`src/rtl/uart_core.sv`:
```
// rtl/uart_core.sv - full-duplex UART: shared baud tick generator, transmitter, oversampling receiver
module uart_core #(
  parameter int DATA_W     = 8,
  parameter int OVERSAMPLE = 16,
  parameter int DIV_W      = 16
) (
  input  logic              clock,
  input  logic              reset,
  input  logic              uart_en,
  input  logic [DIV_W-1:0]  baud_div,
  input  logic [1:0]        data_len,
  input  logic              parity_en,
  input  logic              parity_odd,
  input  logic              stop2,
  input  logic [DATA_W-1:0] tx_data,
  input  logic              tx_valid,
  output logic              tx_ready,
  output logic              tx_o,
  output logic              tx_busy,
  input  logic              rx_i,
  output logic [DATA_W-1:0] rx_data,
  output logic              rx_valid,
  input  logic              rx_ready,
  output logic              rx_busy,
  output logic              parity_err,
  output logic              frame_err,
  output logic              overrun
);

  localparam int PH_W = $clog2(OVERSAMPLE);
  localparam logic [PH_W-1:0] PH_LAST = PH_W'(OVERSAMPLE - 1);
  localparam logic [PH_W-1:0] PH_HALF = PH_W'(OVERSAMPLE / 2 - 1);

  typedef enum logic [2:0] {S_IDLE, S_START, S_DATA, S_PARITY, S_STOP} state_t;

  // Data bits per frame, clamped so a narrow build never indexes past its data width.
  function automatic logic [3:0] frame_bits(input logic [1:0] len);
    logic [3:0] n;
    n = 4'd5 + {2'b00, len};
    if (n > 4'(DATA_W)) n = 4'(DATA_W);
    return n;
  endfunction

  // ---------------------------------------------------------------- baud tick
  logic [DIV_W-1:0] tick_cnt;
  logic             tick_run;
  logic             tick;

  // The tick keeps running while a frame is still in flight so that
  // dropping uart_en lets the current frame finish instead of stalling it.
  assign tick_run = uart_en || tx_busy || rx_busy;
  assign tick     = tick_run && (tick_cnt == baud_div);

  // Free-running divider, parked at zero whenever nothing needs ticks.
  always_ff @(posedge clock) begin
    if (reset || !tick_run || tick) tick_cnt <= '0;
    else                            tick_cnt <= tick_cnt + 1'b1;
  end

  // ---------------------------------------------------------------- transmitter
  state_t            tx_state, tx_next;
  logic [DATA_W-1:0] tx_shift;
  logic [DATA_W-1:0] tx_mask;
  logic [3:0]        tx_nbits;
  logic              tx_par_en, tx_stop2, tx_par_bit;
  logic [PH_W-1:0]   tx_phase;
  logic [2:0]        tx_bit;
  logic              tx_accept, tx_bit_end, tx_last_data, tx_last_stop;

  assign tx_ready     = uart_en && (tx_state == S_IDLE);
  assign tx_accept    = tx_valid && tx_ready;
  assign tx_busy      = (tx_state != S_IDLE);
  assign tx_bit_end   = tick && (tx_phase == PH_LAST);
  assign tx_last_data = ({1'b0, tx_bit} == tx_nbits - 4'd1);
  assign tx_last_stop = (tx_bit[0] == tx_stop2);
  assign tx_mask      = DATA_W'((32'd1 << frame_bits(data_len)) - 32'd1);

  // TX state register.
  always_ff @(posedge clock) begin
    if (reset) tx_state <= S_IDLE;
    else       tx_state <= tx_next;
  end

  // TX next-state: every bit lasts OVERSAMPLE ticks; parity state only when enabled.
  always_comb begin
    tx_next = tx_state;
    case (tx_state)
      S_IDLE:   if (tx_accept) tx_next = S_START;
      S_START:  if (tx_bit_end) tx_next = S_DATA;
      S_DATA:   if (tx_bit_end && tx_last_data) tx_next = tx_par_en ? S_PARITY : S_STOP;
      S_PARITY: if (tx_bit_end) tx_next = S_STOP;
      S_STOP:   if (tx_bit_end && tx_last_stop) tx_next = S_IDLE;
      default:  tx_next = S_IDLE;
    endcase
  end

  // Serial line level decoded from the current state; idle and stop are high.
  always_comb begin
    tx_o = 1'b1;
    case (tx_state)
      S_START:  tx_o = 1'b0;
      S_DATA:   tx_o = tx_shift[0];
      S_PARITY: tx_o = tx_par_bit;
      default:  tx_o = 1'b1;
    endcase
  end

  // TX datapath: latch byte and format on accept, then step phase/bit counters.
  always_ff @(posedge clock) begin
    if (reset) begin
      tx_shift   <= '0;
      tx_nbits   <= 4'd5;
      tx_par_en  <= 1'b0;
      tx_stop2   <= 1'b0;
      tx_par_bit <= 1'b0;
      tx_phase   <= '0;
      tx_bit     <= '0;
    end else if (tx_accept) begin
      tx_shift   <= tx_data;
      tx_nbits   <= frame_bits(data_len);
      tx_par_en  <= parity_en;
      tx_stop2   <= stop2;
      tx_par_bit <= (^(tx_data & tx_mask)) ^ parity_odd;
      tx_phase   <= '0;
      tx_bit     <= '0;
    end else if (tick && tx_state != S_IDLE) begin
      tx_phase <= tx_phase + 1'b1;
      if (tx_bit_end) begin
        tx_phase <= '0;
        if (tx_state == S_DATA) begin
          tx_shift <= tx_shift >> 1;
          tx_bit   <= tx_last_data ? 3'd0 : tx_bit + 3'd1;
        end else if (tx_state == S_STOP) begin
          tx_bit <= tx_bit + 3'd1;
        end
      end
    end
  end

  // ---------------------------------------------------------------- receiver
  state_t            rx_state, rx_next;
  logic              rx_s1, rx_s2, rx_prev;
  logic [DATA_W-1:0] rx_shift;
  logic [3:0]        rx_nbits;
  logic [3:0]        rx_align;
  logic              rx_par_en, rx_stop2;
  logic              rx_par, rx_perr, rx_ferr;
  logic [PH_W-1:0]   rx_phase;
  logic [2:0]        rx_bit;
  logic              rx_start, rx_half, rx_samp, rx_last_data, rx_done;

  assign rx_busy      = (rx_state != S_IDLE);
  assign rx_start     = (rx_state == S_IDLE) && uart_en && rx_prev && !rx_s2;
  assign rx_half      = tick && (rx_phase == PH_HALF);
  assign rx_samp      = tick && (rx_phase == PH_LAST);
  assign rx_last_data = ({1'b0, rx_bit} == rx_nbits - 4'd1);
  assign rx_done      = (rx_state == S_STOP) && rx_samp && (rx_bit[0] == rx_stop2);
  assign rx_align     = 4'(DATA_W) - rx_nbits;

  // Two-flop synchroniser plus one delayed copy for falling-edge detection.
  always_ff @(posedge clock) begin
    if (reset) begin
      rx_s1   <= 1'b1;
      rx_s2   <= 1'b1;
      rx_prev <= 1'b1;
    end else begin
      rx_s1   <= rx_i;
      rx_s2   <= rx_s1;
      rx_prev <= rx_s2;
    end
  end

  // RX state register.
  always_ff @(posedge clock) begin
    if (reset) rx_state <= S_IDLE;
    else       rx_state <= rx_next;
  end

  // RX next-state: half-bit check of the start bit, then mid-bit samples.
  always_comb begin
    rx_next = rx_state;
    case (rx_state)
      S_IDLE:   if (rx_start) rx_next = S_START;
      S_START:  if (rx_half) rx_next = rx_s2 ? S_IDLE : S_DATA;
      S_DATA:   if (rx_samp && rx_last_data) rx_next = rx_par_en ? S_PARITY : S_STOP;
      S_PARITY: if (rx_samp) rx_next = S_STOP;
      S_STOP:   if (rx_done) rx_next = S_IDLE;
      default:  rx_next = S_IDLE;
    endcase
  end

  // RX datapath: shift data in from the top, accumulate parity and stop errors.
  always_ff @(posedge clock) begin
    if (reset) begin
      rx_shift  <= '0;
      rx_nbits  <= 4'd5;
      rx_par_en <= 1'b0;
      rx_stop2  <= 1'b0;
      rx_par    <= 1'b0;
      rx_perr   <= 1'b0;
      rx_ferr   <= 1'b0;
      rx_phase  <= '0;
      rx_bit    <= '0;
    end else if (rx_start) begin
      rx_shift  <= '0;
      rx_nbits  <= frame_bits(data_len);
      rx_par_en <= parity_en;
      rx_stop2  <= stop2;
      rx_par    <= parity_odd;
      rx_perr   <= 1'b0;
      rx_ferr   <= 1'b0;
      rx_phase  <= '0;
      rx_bit    <= '0;
    end else if (tick && rx_state != S_IDLE) begin
      rx_phase <= rx_phase + 1'b1;
      if (rx_state == S_START) begin
        if (rx_half) rx_phase <= '0;
      end else if (rx_samp) begin
        rx_phase <= '0;
        case (rx_state)
          S_DATA: begin
            rx_shift <= {rx_s2, rx_shift[DATA_W-1:1]};
            rx_par   <= rx_par ^ rx_s2;
            rx_bit   <= rx_last_data ? 3'd0 : rx_bit + 3'd1;
          end
          S_PARITY: rx_perr <= rx_par ^ rx_s2;
          S_STOP: begin
            if (!rx_s2) rx_ferr <= 1'b1;
            rx_bit <= rx_bit + 3'd1;
          end
          default: ;
        endcase
      end
    end
  end

  // Frame completion: deliver the byte or flag overrun, pulse error strobes.
  always_ff @(posedge clock) begin
    if (reset) begin
      rx_data    <= '0;
      rx_valid   <= 1'b0;
      parity_err <= 1'b0;
      frame_err  <= 1'b0;
      overrun    <= 1'b0;
    end else begin
      parity_err <= rx_done && rx_perr;
      frame_err  <= rx_done && (rx_ferr || !rx_s2);
      overrun    <= rx_done && rx_valid;
      if (rx_done && !rx_valid) begin
        rx_data  <= rx_shift >> rx_align;
        rx_valid <= 1'b1;
      end else if (rx_valid && rx_ready) begin
        rx_valid <= 1'b0;
      end
    end
  end

endmodule

```
`config.mk`:
```
export PLATFORM = asap7
export DESIGN_NAME = uart_core
export DESIGN_NICKNAME = d
export VERILOG_FILES = /design/src/rtl/uart_core.sv
export SDC_FILE = /design/constraint.sdc
export NUM_CORES = 1
export LEC_CHECK = 0
export BUFFER_PORTS_ARGS = -buffer_cell BUFx2_ASAP7_75t_R
export CAP_MARGIN = 10
export CORE_UTILIZATION = 32
export CORNER = TC
export DETAILED_ROUTE_END_ITERATION = 10
export REMOVE_ABC_BUFFERS = 1
export SLEW_MARGIN = 15
export SYNTH_ARGS = -nofsm -noshare
export SYNTH_HDL_FRONTEND = slang
export SYNTH_SLANG_ARGS = --single-unit
```
`constraint.sdc`:
```
# times in ps, capacitances in fF
create_clock -name clock -period 370 [get_ports clock]
set_input_delay 74 -clock clock [delete_from_list [all_inputs] [get_ports clock]]
set_output_delay 74 -clock clock [all_outputs]
set_load 0.5 [all_outputs]
```
# Word-level counts from Yosys, hierarchy flattened
# Cells that the tools add are included.
# op_classes
eq_ne,27
add_sub_neg,10
n_bitwise,5
n_shift,2
order_cmp,1
reduce_logical,54
n_mux,37
# ops
cell,count
3-bit two-way mux,16
8-bit two-way mux,4
3-bit case mux with 5 select lines,2
"2-bit inequality test, second input constant",11
1-bit logical AND,21
4-bit two-way mux,5
2-bit nonzero test,9
"16-bit by 1-bit adder with 16-bit output, second input constant",1
16-bit equality test,1
4-bit AND reduction,4
5-bit AND reduction,3
"3-bit by 2-bit equality test with 1-bit output, second input constant",4
"4-bit by 1-bit adder with 4-bit output, second input constant",2
8-bit bitwise AND,1
3-bit by 4-bit equality test with 1-bit output,2
"4-bit equality test, second input constant",2
8-bit parity,1
"1-bit by 4-bit << shifter with 8-bit output, first input constant",1
8-bit by 4-bit right shift with 8-bit output,1
"4-bit by 1-bit subtractor with 4-bit output, second input constant",2
"8-bit by 1-bit subtractor with 8-bit output, second input constant",1
1-bit two-way mux,7
"3-bit by 1-bit adder with 3-bit output, second input constant",2
"3-bit by 1-bit equality test with 1-bit output, second input constant",2
other kinds (17),31
# totals
reg_bits,83
in_bits,35
output_inout_bits,16
wordCells,163

# Logic depth before layout (Yosys ltp)
# Gate-level depths: netlist of the first run.
# depth
depth_word,9
mapped_depth,10
depth_no_buf,8

# Worst setup path after synthesis of the first run
# OpenSTA, ideal clock, no wires.
# synth_path
path_kind,input to register
start,input port baud_div[9]
end,register rx_data[6]
arrival_time_ps,351.5
setup_time_ps,17.1
stages,9
required_time_ps,352.9
path_slack_ps,1.4
path_cell_list,XOR2x2 > AND4x1 > AND5x1 > AND3x1 > BUFx3 > AND4x1 > BUFx6f > AND4x1 > AO21x2
# synth_between
elab_chain_cells,6
# synth_rtl
element,line,source
"start, declared",10,"input logic [DIV_W-1:0] baud_div,"
16-bit equality test,52,assign tick = tick_run && (tick_cnt == baud_div);
1-bit logical AND,52,
1-bit logical AND,155,assign rx_samp = tick && (rx_phase == PH_LAST);
1-bit logical AND (2 in series),157,assign rx_done = (rx_state == S_STOP) && rx_samp && (rx_bit[0] == rx_stop2);
1-bit logical AND,249,if (rx_done && !rx_valid) begin
"end signal, assigned",250,rx_data <= rx_shift >> rx_align;
"end, declared",21,"output logic [DATA_W-1:0] rx_data,"
# Every way passes these cells.
# A chain may end at the register's enable or synchronous reset.

# Worst setup path after layout of the first run
# layout_path
start,register tick_cnt[6]
end,register tx_state[2]
# layout_between
elab_chain_cells,6
elab_cells_between_ends,10
classes_between,eq/ne: 5; reduce/logical: 5
# layout_rtl
element,line,source
"start, declared",45,logic [DIV_W-1:0] tick_cnt;
"start signal, assigned",57,else tick_cnt <= tick_cnt + 1'b1;
16-bit equality test *,52,
1-bit logical AND *,52,
1-bit logical AND *,73,assign tx_bit_end = tick && (tx_phase == PH_LAST);
"1-bit logical AND, on equally long branches","92, 90",
2-bit inequality test (no source line),--,
5-bit AND reduction (no source line) *,--,
"end signal, assigned",81,else tx_state <= tx_next;
"end, declared",61,"state_t tx_state, tx_next;"
# Every way passes the cells marked *; elsewhere a longest branch is shown, timed or not.

==> impl_metrics.ini, run 1 <==
[pwr]
power_frac_clock_pct = 31.0
p_leak_nw = 73.1
power.switching_uw = 132
swShare_pct = 25.4
pwr-share-seq_pct = 53.5
intPower_uw = 386
comb_power_share_pct = 15.6
p_per_area_nw_per_um2 = 6730
vdd_drop_max_mv = 1.89

[logic_synthesis]
synth_top_area_share_pct = 35.8
yosysWarnings = 1
seq_area_frac_synth_pct = 35.8
synth_area_um2 = 67.7
yosysTopAreaCell = DFFHQNx1
synth_area_leaders = DFFHQNx1 36%, XOR2x2 7.1%, OA211x2 6.2%
ys_ff_latch = 83
synth.distinct_cells = 37
synthFlopType = DFFHQNx1
async_reset_ff_share_pct = 0
synth_area_per_cell_um2 = 0.128
syn_inst = 527

[timing]
tns_ps = 0
finalSetupViolations = 0
tightest_slew_ps = 111
hold_viol_final = 0
fin_skew_ps = 4.40
min_period_ps = 355
worst_slack_ps = 14.6
max_freq_mhz = 2810
slew_headroom_pct = 65.3
fin_crit_sh_pct = 96.1
grt_setup_unrepaired = false
drv_slew = 0

[setup_path]
cp_data_arrival_time_ps = 406
critical_path.top_delay_family = simple AND/OR/NAND/NOR gates
crit_buf_inv = 1
slowest_delay_ps = 69
crit_chain = XOR2x2 > AND4x1 > AND5x1 > NAND2x1 > BUFx6f > OR4x1 > OR4x1 > AOI21x1
cpMaxStageDelayCell = DFFHQNx1
cp-end-kind = flip-flop
path_class = flip-flop to flip-flop
required_ps = 420
worstPathMaxFanout = 16
cp-start-kind = flip-flop
cpMostUsedCell = OR4x1

[floorplan]
io_pins = 51
fp-row-count = 53
core_area_um2 = 207
start_util_pct = 32.7
die_area_um2 = 274
die_h_um = 16.5
die_w_um = 16.5

[layout]
stdcell_count = 705
num-nets-final = 630
final_common_cell = DFFHQNx1
fin_util_pct = 37.2
syn_to_final_growth_pct = 13.8
drive_gt1_share_pct = 40.7
n_antenna_cell = 0
layout_common_cells = 83 x DFFHQNx1, 53 x INVx1, 52 x BUFx2
fillers = 994

[worst_hold_path]
hp-class = input pin to flip-flop

[placement]
io_buffers = 50
gp_congestion = 0.554
place_ws_ps = -3.21
post-place-cells = 690
dp_hpwl_um = 987

[detailed_routing]
vias = 4778
viasPerCell = 6.78
drt_iter0_markers = 128
routed_wl_mm = 1.28
ant_nets = 0
route.detailed.drc = 0
drtPass1Iterations = 4
post_drt_wl_per_cell_um = 1.81

[clocking]
cts_hold_buf = 0
cts_resized = 0
cts_buffers = 9
cts_max_path_buffers = 2
clk_latency_ps = 65
post-cts-setup-buffers = 0
clk_pin_slew_ps = 25
htreeDepth = 3
root_buffer = BUFx4
cts_sinks = 83
cts_tree = done

[global_routing]
grt_start_max_net_pins = 22
grt.total_usage_pct = 5.80
globalRouteOverflowTotal = 0
grt_pass1_vias = 4593
grt_pass1_wl_mm = 2.11

[status]
status = completed

[job]
cap_violations = 0
## sequential cells by signal (all words and copies together), names as in the netlist, 3 cells and up
signal,count
rx_bit,3
rx_data,8
rx_nbits,4
rx_phase,4
rx_shift,8
rx_state,3
tick_cnt,16
tx_bit,3
tx_nbits,4
tx_phase,4
tx_shift,8
tx_state,3
## Yosys cell counts, types with 2 or more instances
cell / instances
AND2x2: 25
AND3x1: 30
AND3x2: 2
AND4x1: 11
AO21x1: 36
AO31x2: 2
AO32x1: 5
AOI21x1: 5
BUFx2: 19
BUFx3: 4
DFFHQNx1: 83
INVx1: 53
INVx2: 3
NAND2x1: 46
NOR2x1: 20
NOR3x1: 4
OA211x2: 36
OA21x2: 19
OAI21x1: 15
OAI22x1: 3
OR2x2: 14
OR3x1: 18
OR4x1: 12
OR5x1: 9
XNOR2x2: 12
XOR2x2: 30
## stage by stage
stage	power [mW]	cell area, µm²	hold WS, ps
final	0.518	77.0	28.9
after global placement	0.368	75.4	45.8
after global routing	0.534	77.0	23.0
after CTS	0.522	77.0	25.4
after detailed placement	0.369	75.4	46.0
after floorplan	0.345	65.8	45.7
## power groups by stage
stage | Sequential [mW] | Combinational, mW | Clock, mW
2_1_floorplan | 0.290 | 0.0551 | 0
3_3_place_gp | 0.288 | 0.0800 | 0
3_5_place_dp | 0.288 | 0.0808 | 0
4_1_cts | 0.277 | 0.0811 | 0.164
5_1_grt | 0.277 | 0.0848 | 0.172
6_report | 0.277 | 0.0805 | 0.160
## cell families (layout without fill, tap and decap cells)
| kind of cell | count (synthesis) | in the layout | synth area share [%] |
|---|---|---|---|
| xor gates and xnor gates | 42 | 42 | 9.95 |
| DFF | 83 | 83 | 35.8 |
| buffers and inverters | 80 | 152 | 6.46 |
| AOI/OAI and AO/OA | 129 | 129 | 21.4 |
| and+or+nand+nor | 193 | 193 | 26.5 |
## worst paths after layout
kind / end / start / depth (start not counted) / slack, ps
worst max-delay path: tx_state[2]$_SDFFE_PP0P_ / tick_cnt[6]$_SDFF_PP0_ / 8 / 15
worst min-delay path: rx_s1$_SDFF_PP1_ / rx_i / 2 / 29
worst max register to register: tx_state[2]$_SDFFE_PP0P_ / tick_cnt[6]$_SDFF_PP0_ / 8 / 15
worst min register to register: rx_s2$_SDFF_PP1_ / rx_s1$_SDFF_PP1_ / 1 / 43
## final cells by class
class	instances	area (µm²)	share of cell area, %
Clock buffer	14	1.50	1.95
Clock inverter	1	0.0729	0.0947
Inverter	56	2.49	3.24
Multi-Input combinational cell	364	39.1	50.8
Sequential cell	83	24.2	31.4
Tap cell	106	3.09	4.01
Timing Repair Buffer	81	6.53	8.48
## layer usage
layer	vias up	GRT usage (%)	routed length, µm
M1	1960	-	-
M2	2582	12.4	517
M3	191	11.7	629
M4	45	2.52	92
M5	0	1.67	38
M6	0	0	0
M7	-	0	0
No activity file was read; power rests on OpenSTA's default activity.
==> inputs of run 2 (changes only) <==
--- a/config.mk
+++ b/config.mk
@@ -9,7 +9,9 @@
 export CAP_MARGIN = 10
 export CORE_UTILIZATION = 32
 export CORNER = TC
+export CTS_CLUSTER_DIAMETER = 5
 export DETAILED_ROUTE_END_ITERATION = 10
+export MAX_ROUTING_LAYER = M5
 export REMOVE_ABC_BUFFERS = 1
 export SLEW_MARGIN = 15
 export SYNTH_ARGS = -nofsm -noshare
==> constraint.sdc (replaced) <==
# times in ps, capacitances in fF
create_clock -name clock -period 430 [get_ports clock]
set_input_delay 86 -clock clock [delete_from_list [all_inputs] [get_ports clock]]
set_output_delay 86 -clock clock [all_outputs]
set_load 0.5 [all_outputs]
==> run 2 against run 1 <==
Register-to-register slack better by 18 ps. Global-route usage up 1.5 points. Via count down 2.3%. Sequential power down 14%. Wire length down 2.0%. Core utilization down 0.78 points. Power down 11%. Maximum frequency down 11%. Count of clock-buffer cells in the layout unchanged. Critical path type unchanged. Highest routed layer unchanged.
==> impl_metrics.ini, run 2 (synthesis gave the netlist of run 1 again) <==
[clocking]
htreeDepth = 3
clk_latency_ps = 64
cts_hold_buf = 0
root_buffer = BUFx4
cts_buffers = 9
cts_sinks = 83
clk_pin_slew_ps = 26
cts_tree = done
cts_max_path_buffers = 2
post-cts-setup-buffers = 0
cts_resized = 0

[global_routing]
grt_pass1_wl_mm = 2.09
globalRouteOverflowTotal = 0
grt.total_usage_pct = 7.34
grt_pass1_vias = 4519
grt_start_max_net_pins = 22

[layout]
num-nets-final = 609
regMostFlops = tick_cnt
layout_common_cells = 83 x DFFHQNx1, 53 x INVx1, 52 x BUFx2
largest_reg_flops = 16
fin_util_pct = 36.4
stdcell_count = 685
n_antenna_cell = 0
syn_to_final_growth_pct = 11.4
final_common_cell = DFFHQNx1
drive_gt1_share_pct = 38.7

[timing]
fin_crit_sh_pct = 92.5
hold_viol_final = 0
max_freq_mhz = 2510
tightest_slew_ps = 146
tns_ps = 0
min_period_ps = 398
fin_skew_ps = 4.27
finalSetupViolations = 0
drv_slew = 0
grt_setup_unrepaired = false
slew_headroom_pct = 54.3
fin_hold_ws_ps = 40.9

[setup_path]
cpMaxStageDelayCell = DFFHQNx1
worstPathMaxFanout = 18
cp-start-kind = flip-flop
slowest_delay_ps = 76
crit_chain = AND3x1 > INVx2 > OR3x1 > AND3x2 > NAND2x1 > BUFx6f > OA31x2 > AO32x1 > AND2x2
path_class = flip-flop to flip-flop
cp-end-kind = flip-flop
required_ps = 483
cp_data_arrival_time_ps = 451

[floorplan]
die_h_um = 16.5
io_pins = 51
core_area_um2 = 207
die_area_um2 = 274
die_w_um = 16.5
fp-row-count = 53
start_util_pct = 32.7

[detailed_routing]
vias = 4670
route.detailed.drc = 0
drt_iter0_markers = 106
route.m3.wl_um = 617
wl_m2_um = 530
drtPass1Iterations = 4
ant_nets = 0
maxUsedRoutingLayer = M5
viasPerCell = 6.82
wl_m4_um = 69
post_drt_wl_per_cell_um = 1.83
routed_wl_mm = 1.25

[placement]
gp_congestion = 0.618
dp_hpwl_um = 963
io_buffers = 50
post-place-cells = 669

[job]
cap_violations = 0

[worst_hold_path]
hp-class = input pin to flip-flop

[pwr]
vdd_drop_max_mv = 1.83
p_per_area_nw_per_um2 = 6110
p_leak_nw = 69.4

[status]
status = completed
-- run 2: cell count changes in the layout (fill, tap and decap cells not counted), sizes merged --
| cell | previous run | this run |
|---|---|---|
| BUF | 95 | 74 |
| INV | 57 | 58 |
-- run 2: area by class of cell --
class | instances | area, µm²
Fill cell | 952 | 132
Multi-Input combinational cell | 364 | 39.1
Clock buffer | 14 | 1.74
Tap cell | 106 | 3.09
Sequential cell | 83 | 24.2
Clock inverter | 2 | 0.175
Inverter | 56 | 2.49
Timing Repair Buffer | 60 | 4.58
-- run 2: path summary, 6_finish.rpt --
path,from,to,slack (ps),cells after the start
worst max register to register,rx_state[0]$_SDFFE_PP0P_,tx_shift[7]$_SDFFE_PP0P_,32,9
worst min-delay path,rx_i,rx_s1$_SDFF_PP1_,41,2
worst min register to register,rx_s1$_SDFF_PP1_,rx_s2$_SDFF_PP1_,46,1
worst max-delay path,rx_state[0]$_SDFFE_PP0P_,tx_shift[7]$_SDFFE_PP0P_,32,9
-- run 2: critical path: cells and delay by family, from the launching register on --
family	cells	cell delay, ps
flops	1	76
simple gates	5	156
buf+inv	2	46
compound gates	2	98
-- run 2: report_power, final --
part | switching, mW | total (mW) | internal, mW
clock | 0.0793 | 0.155 | 0.0761
combinational | 0.0310 | 0.0659 | 0.0349
sequential | 0.00526 | 0.239 | 0.234
total | 0.116 | 0.460 | 0.345
-- run 2: metal layers --
metal / GRT usage, % / vias up
M7: - / -
M6: - / 0
M5: 1.53 / 0
M4: 2.12 / 37
M3: 11.2 / 157
M2: 12.7 / 2557
M1: - / 1919
-- run 2: per-stage QoR --
stage	total power [mW]	instance area [µm²]	setup slack [ps]
5_1_grt	0.474	75.4	19.6
3_5_place_dp	0.315	73.5	31.0
4_1_cts	0.464	75.4	37.6
6_report	0.460	75.4	32.2
3_3_place_gp	0.314	73.5	33.8
2_1_floorplan	0.297	65.8	28.3
==> inputs of run 3 (changes only) <==
==> constraint.sdc (replaced) <==
# times in ps, capacitances in fF
create_clock -name clock -period 450 [get_ports clock]
set_input_delay 90 -clock clock [delete_from_list [all_inputs] [get_ports clock]]
set_output_delay 90 -clock clock [all_outputs]
set_load 0.5 [all_outputs]
==> run 3 against run 2 <==
Maximum frequency shrank 2.8%. Core utilization fell by 0.34 points. Register-to-register slack better by 9 ps. Wire length shrank 3.2%. Die area unchanged. Critical path type unchanged. Critical endpoint is now tick_cnt[15]$_SDFF_PP0_. Largest cell class unchanged. Largest power group unchanged.
==> impl_metrics.ini, run 3 (synthesis gave the netlist of run 1 again) <==
[floorplan]
fp-row-count = 53
core_area_um2 = 207
io_pins = 51
die_h_um = 16.5
start_util_pct = 32.7
die_area_um2 = 274
die_w_um = 16.5

[status]
status = completed

[clocking]
htreeDepth = 3
cts_hold_buf = 0
clk_latency_ps = 65
cts_resized = 0
post-cts-setup-buffers = 0
cts_buffers = 9
cts_tree = done
root_buffer = BUFx4
cts_max_path_buffers = 2
cts_sinks = 83
clk_pin_slew_ps = 25

[layout]
regMostFlops = tick_cnt
final_common_cell = DFFHQNx1
stdcell_count = 681
fillers = 958
num-nets-final = 606
n_antenna_cell = 0
layout_common_cells = 83 x DFFHQNx1, 53 x INVx1, 51 x BUFx2
largest_reg_flops = 16
multi_input_area_um2 = 39.1
drive_gt1_share_pct = 38.3
seqCellArea_um2 = 24.2
syn_to_final_growth_pct = 10.3

[setup_path]
path_class = flip-flop to flip-flop
rrSetupSlack_ps = 41
critical_path.top_delay_family = simple AND/OR/NAND/NOR gates
required_ps = 502
cp-start-kind = flip-flop
reg2reg_depth = 7
crit_buf_inv = 1
worstPathMaxFanout = 16
critPathLaunch = rx_state[0]$_SDFFE_PP0P_
regToRegEndpoint = tick_cnt[15]$_SDFF_PP0_
cp_data_arrival_time_ps = 462
cp-end-kind = flip-flop
r2r_start = rx_state[0]$_SDFFE_PP0P_
cpMaxStageDelayCell = AND3x1
crit_chain = AND3x1 > INVx2 > OR3x1 > AND3x2 > NAND2x1 > AND3x1 > AND3x2
slowest_delay_ps = 84

[detailed_routing]
wl_m2_um = 526
route.m3.wl_um = 583
drtPass1Iterations = 4
vias = 4529
viasPerCell = 6.65
ant_nets = 0
route.detailed.drc = 0
post_drt_wl_per_cell_um = 1.78
routed_wl_mm = 1.21
wl_m4_um = 70
drt_iter0_markers = 142

[global_routing]
grt_pass1_vias = 4419
globalRouteOverflowTotal = 0
grt_start_max_net_pins = 22
grt_pass1_wl_mm = 2.03
grt.total_usage_pct = 7.17

[worst_hold_path]
hold_path_depth = 1
hp-class = flip-flop to flip-flop
hold_start = rx_s1$_SDFF_PP1_
min_to = rx_s2$_SDFF_PP1_

[timing]
worst_slack_ps = 40.8
tightest_slew_ps = 147
min_period_ps = 409
slew_headroom_pct = 54.1
fin_skew_ps = 4.44
fin_crit_sh_pct = 90.9
grt_setup_unrepaired = false
hold_viol_final = 0
max_freq_mhz = 2440
drv_slew = 0
tns_ps = 0
finalSetupViolations = 0

[placement]
gp_congestion = 0.620
place_ws_ps = 37.2
post-place-cells = 666
io_buffers = 50
dp_hpwl_um = 942

[job]
cap_violations = 0

[pwr]
vdd_drop_max_mv = 1.72
p_per_area_nw_per_um2 = 5590
p_leak_nw = 68.1
run 3: cell types whose count changed in the layout (fill, tap and decap cells not counted), sizes merged:
cell	previous run	this run
BUF	74	71
INV	58	57
run 3: through the flow:
step                util [%]  cell area, µm²  power [mW]  hold WS [ps]
floorplan                  -            65.8       0.284          45.7
global placement        35.3            73.1       0.299          45.9
detailed placement      35.3            73.1       0.299          46.0
CTS                     36.1            74.7       0.421          42.5
global route            36.1            74.7       0.431          39.5
finish                  36.1            74.7       0.418          45.5
run 3: layout make-up:
type | count | area share, %
Clock inverter | 1 | 0.0976
Sequential cell | 83 | 32.4
Multi-Input combinational cell | 364 | 52.4
Inverter | 56 | 3.34
Timing Repair Buffer | 57 | 5.70
Tap cell | 106 | 4.14
Clock buffer | 14 | 1.95
run 3: worst max-delay path by stage:
stage          cells past startpoint  slack, ps                  endpoint
2_1_floorplan                      7         44   rx_data[4]$_SDFFE_PP0P_
3_3_place_gp                      10         39   rx_data[7]$_SDFFE_PP0P_
3_5_place_dp                      10         37   rx_data[7]$_SDFFE_PP0P_
4_1_cts                            8         41  tx_shift[7]$_SDFFE_PP0P_
5_1_grt                            7         22   tick_cnt[15]$_SDFF_PP0_
6_report                           7         41   tick_cnt[15]$_SDFF_PP0_
run 3: worst register-to-register path, delay by kind of cell, from the launching register on:
| family | cells | stage delay [ps] |
|---|---|---|
| simple gates | 6 | 301 |
| flops | 1 | 76 |
| buf+inv | 1 | 20 |
run 3: report_power, final:
part           total (mW)  internal [mW]  switching, mW  leakage (nW)
clock               0.128         0.0552         0.0725          1.77
combinational      0.0606         0.0324         0.0282          48.1
sequential          0.229          0.223        0.00586          18.2
run 3: layer usage:
layer / track usage, % / share of wire [%] / vias to the layer above
M1: - / - / 1912
M2: 12.3 / 43 / 2410
M3: 10.9 / 48 / 168
M4: 2.12 / 5.8 / 39
M5: 1.54 / 2.7 / 0
M6: - / 0 / 0
M7: - / 0 / -
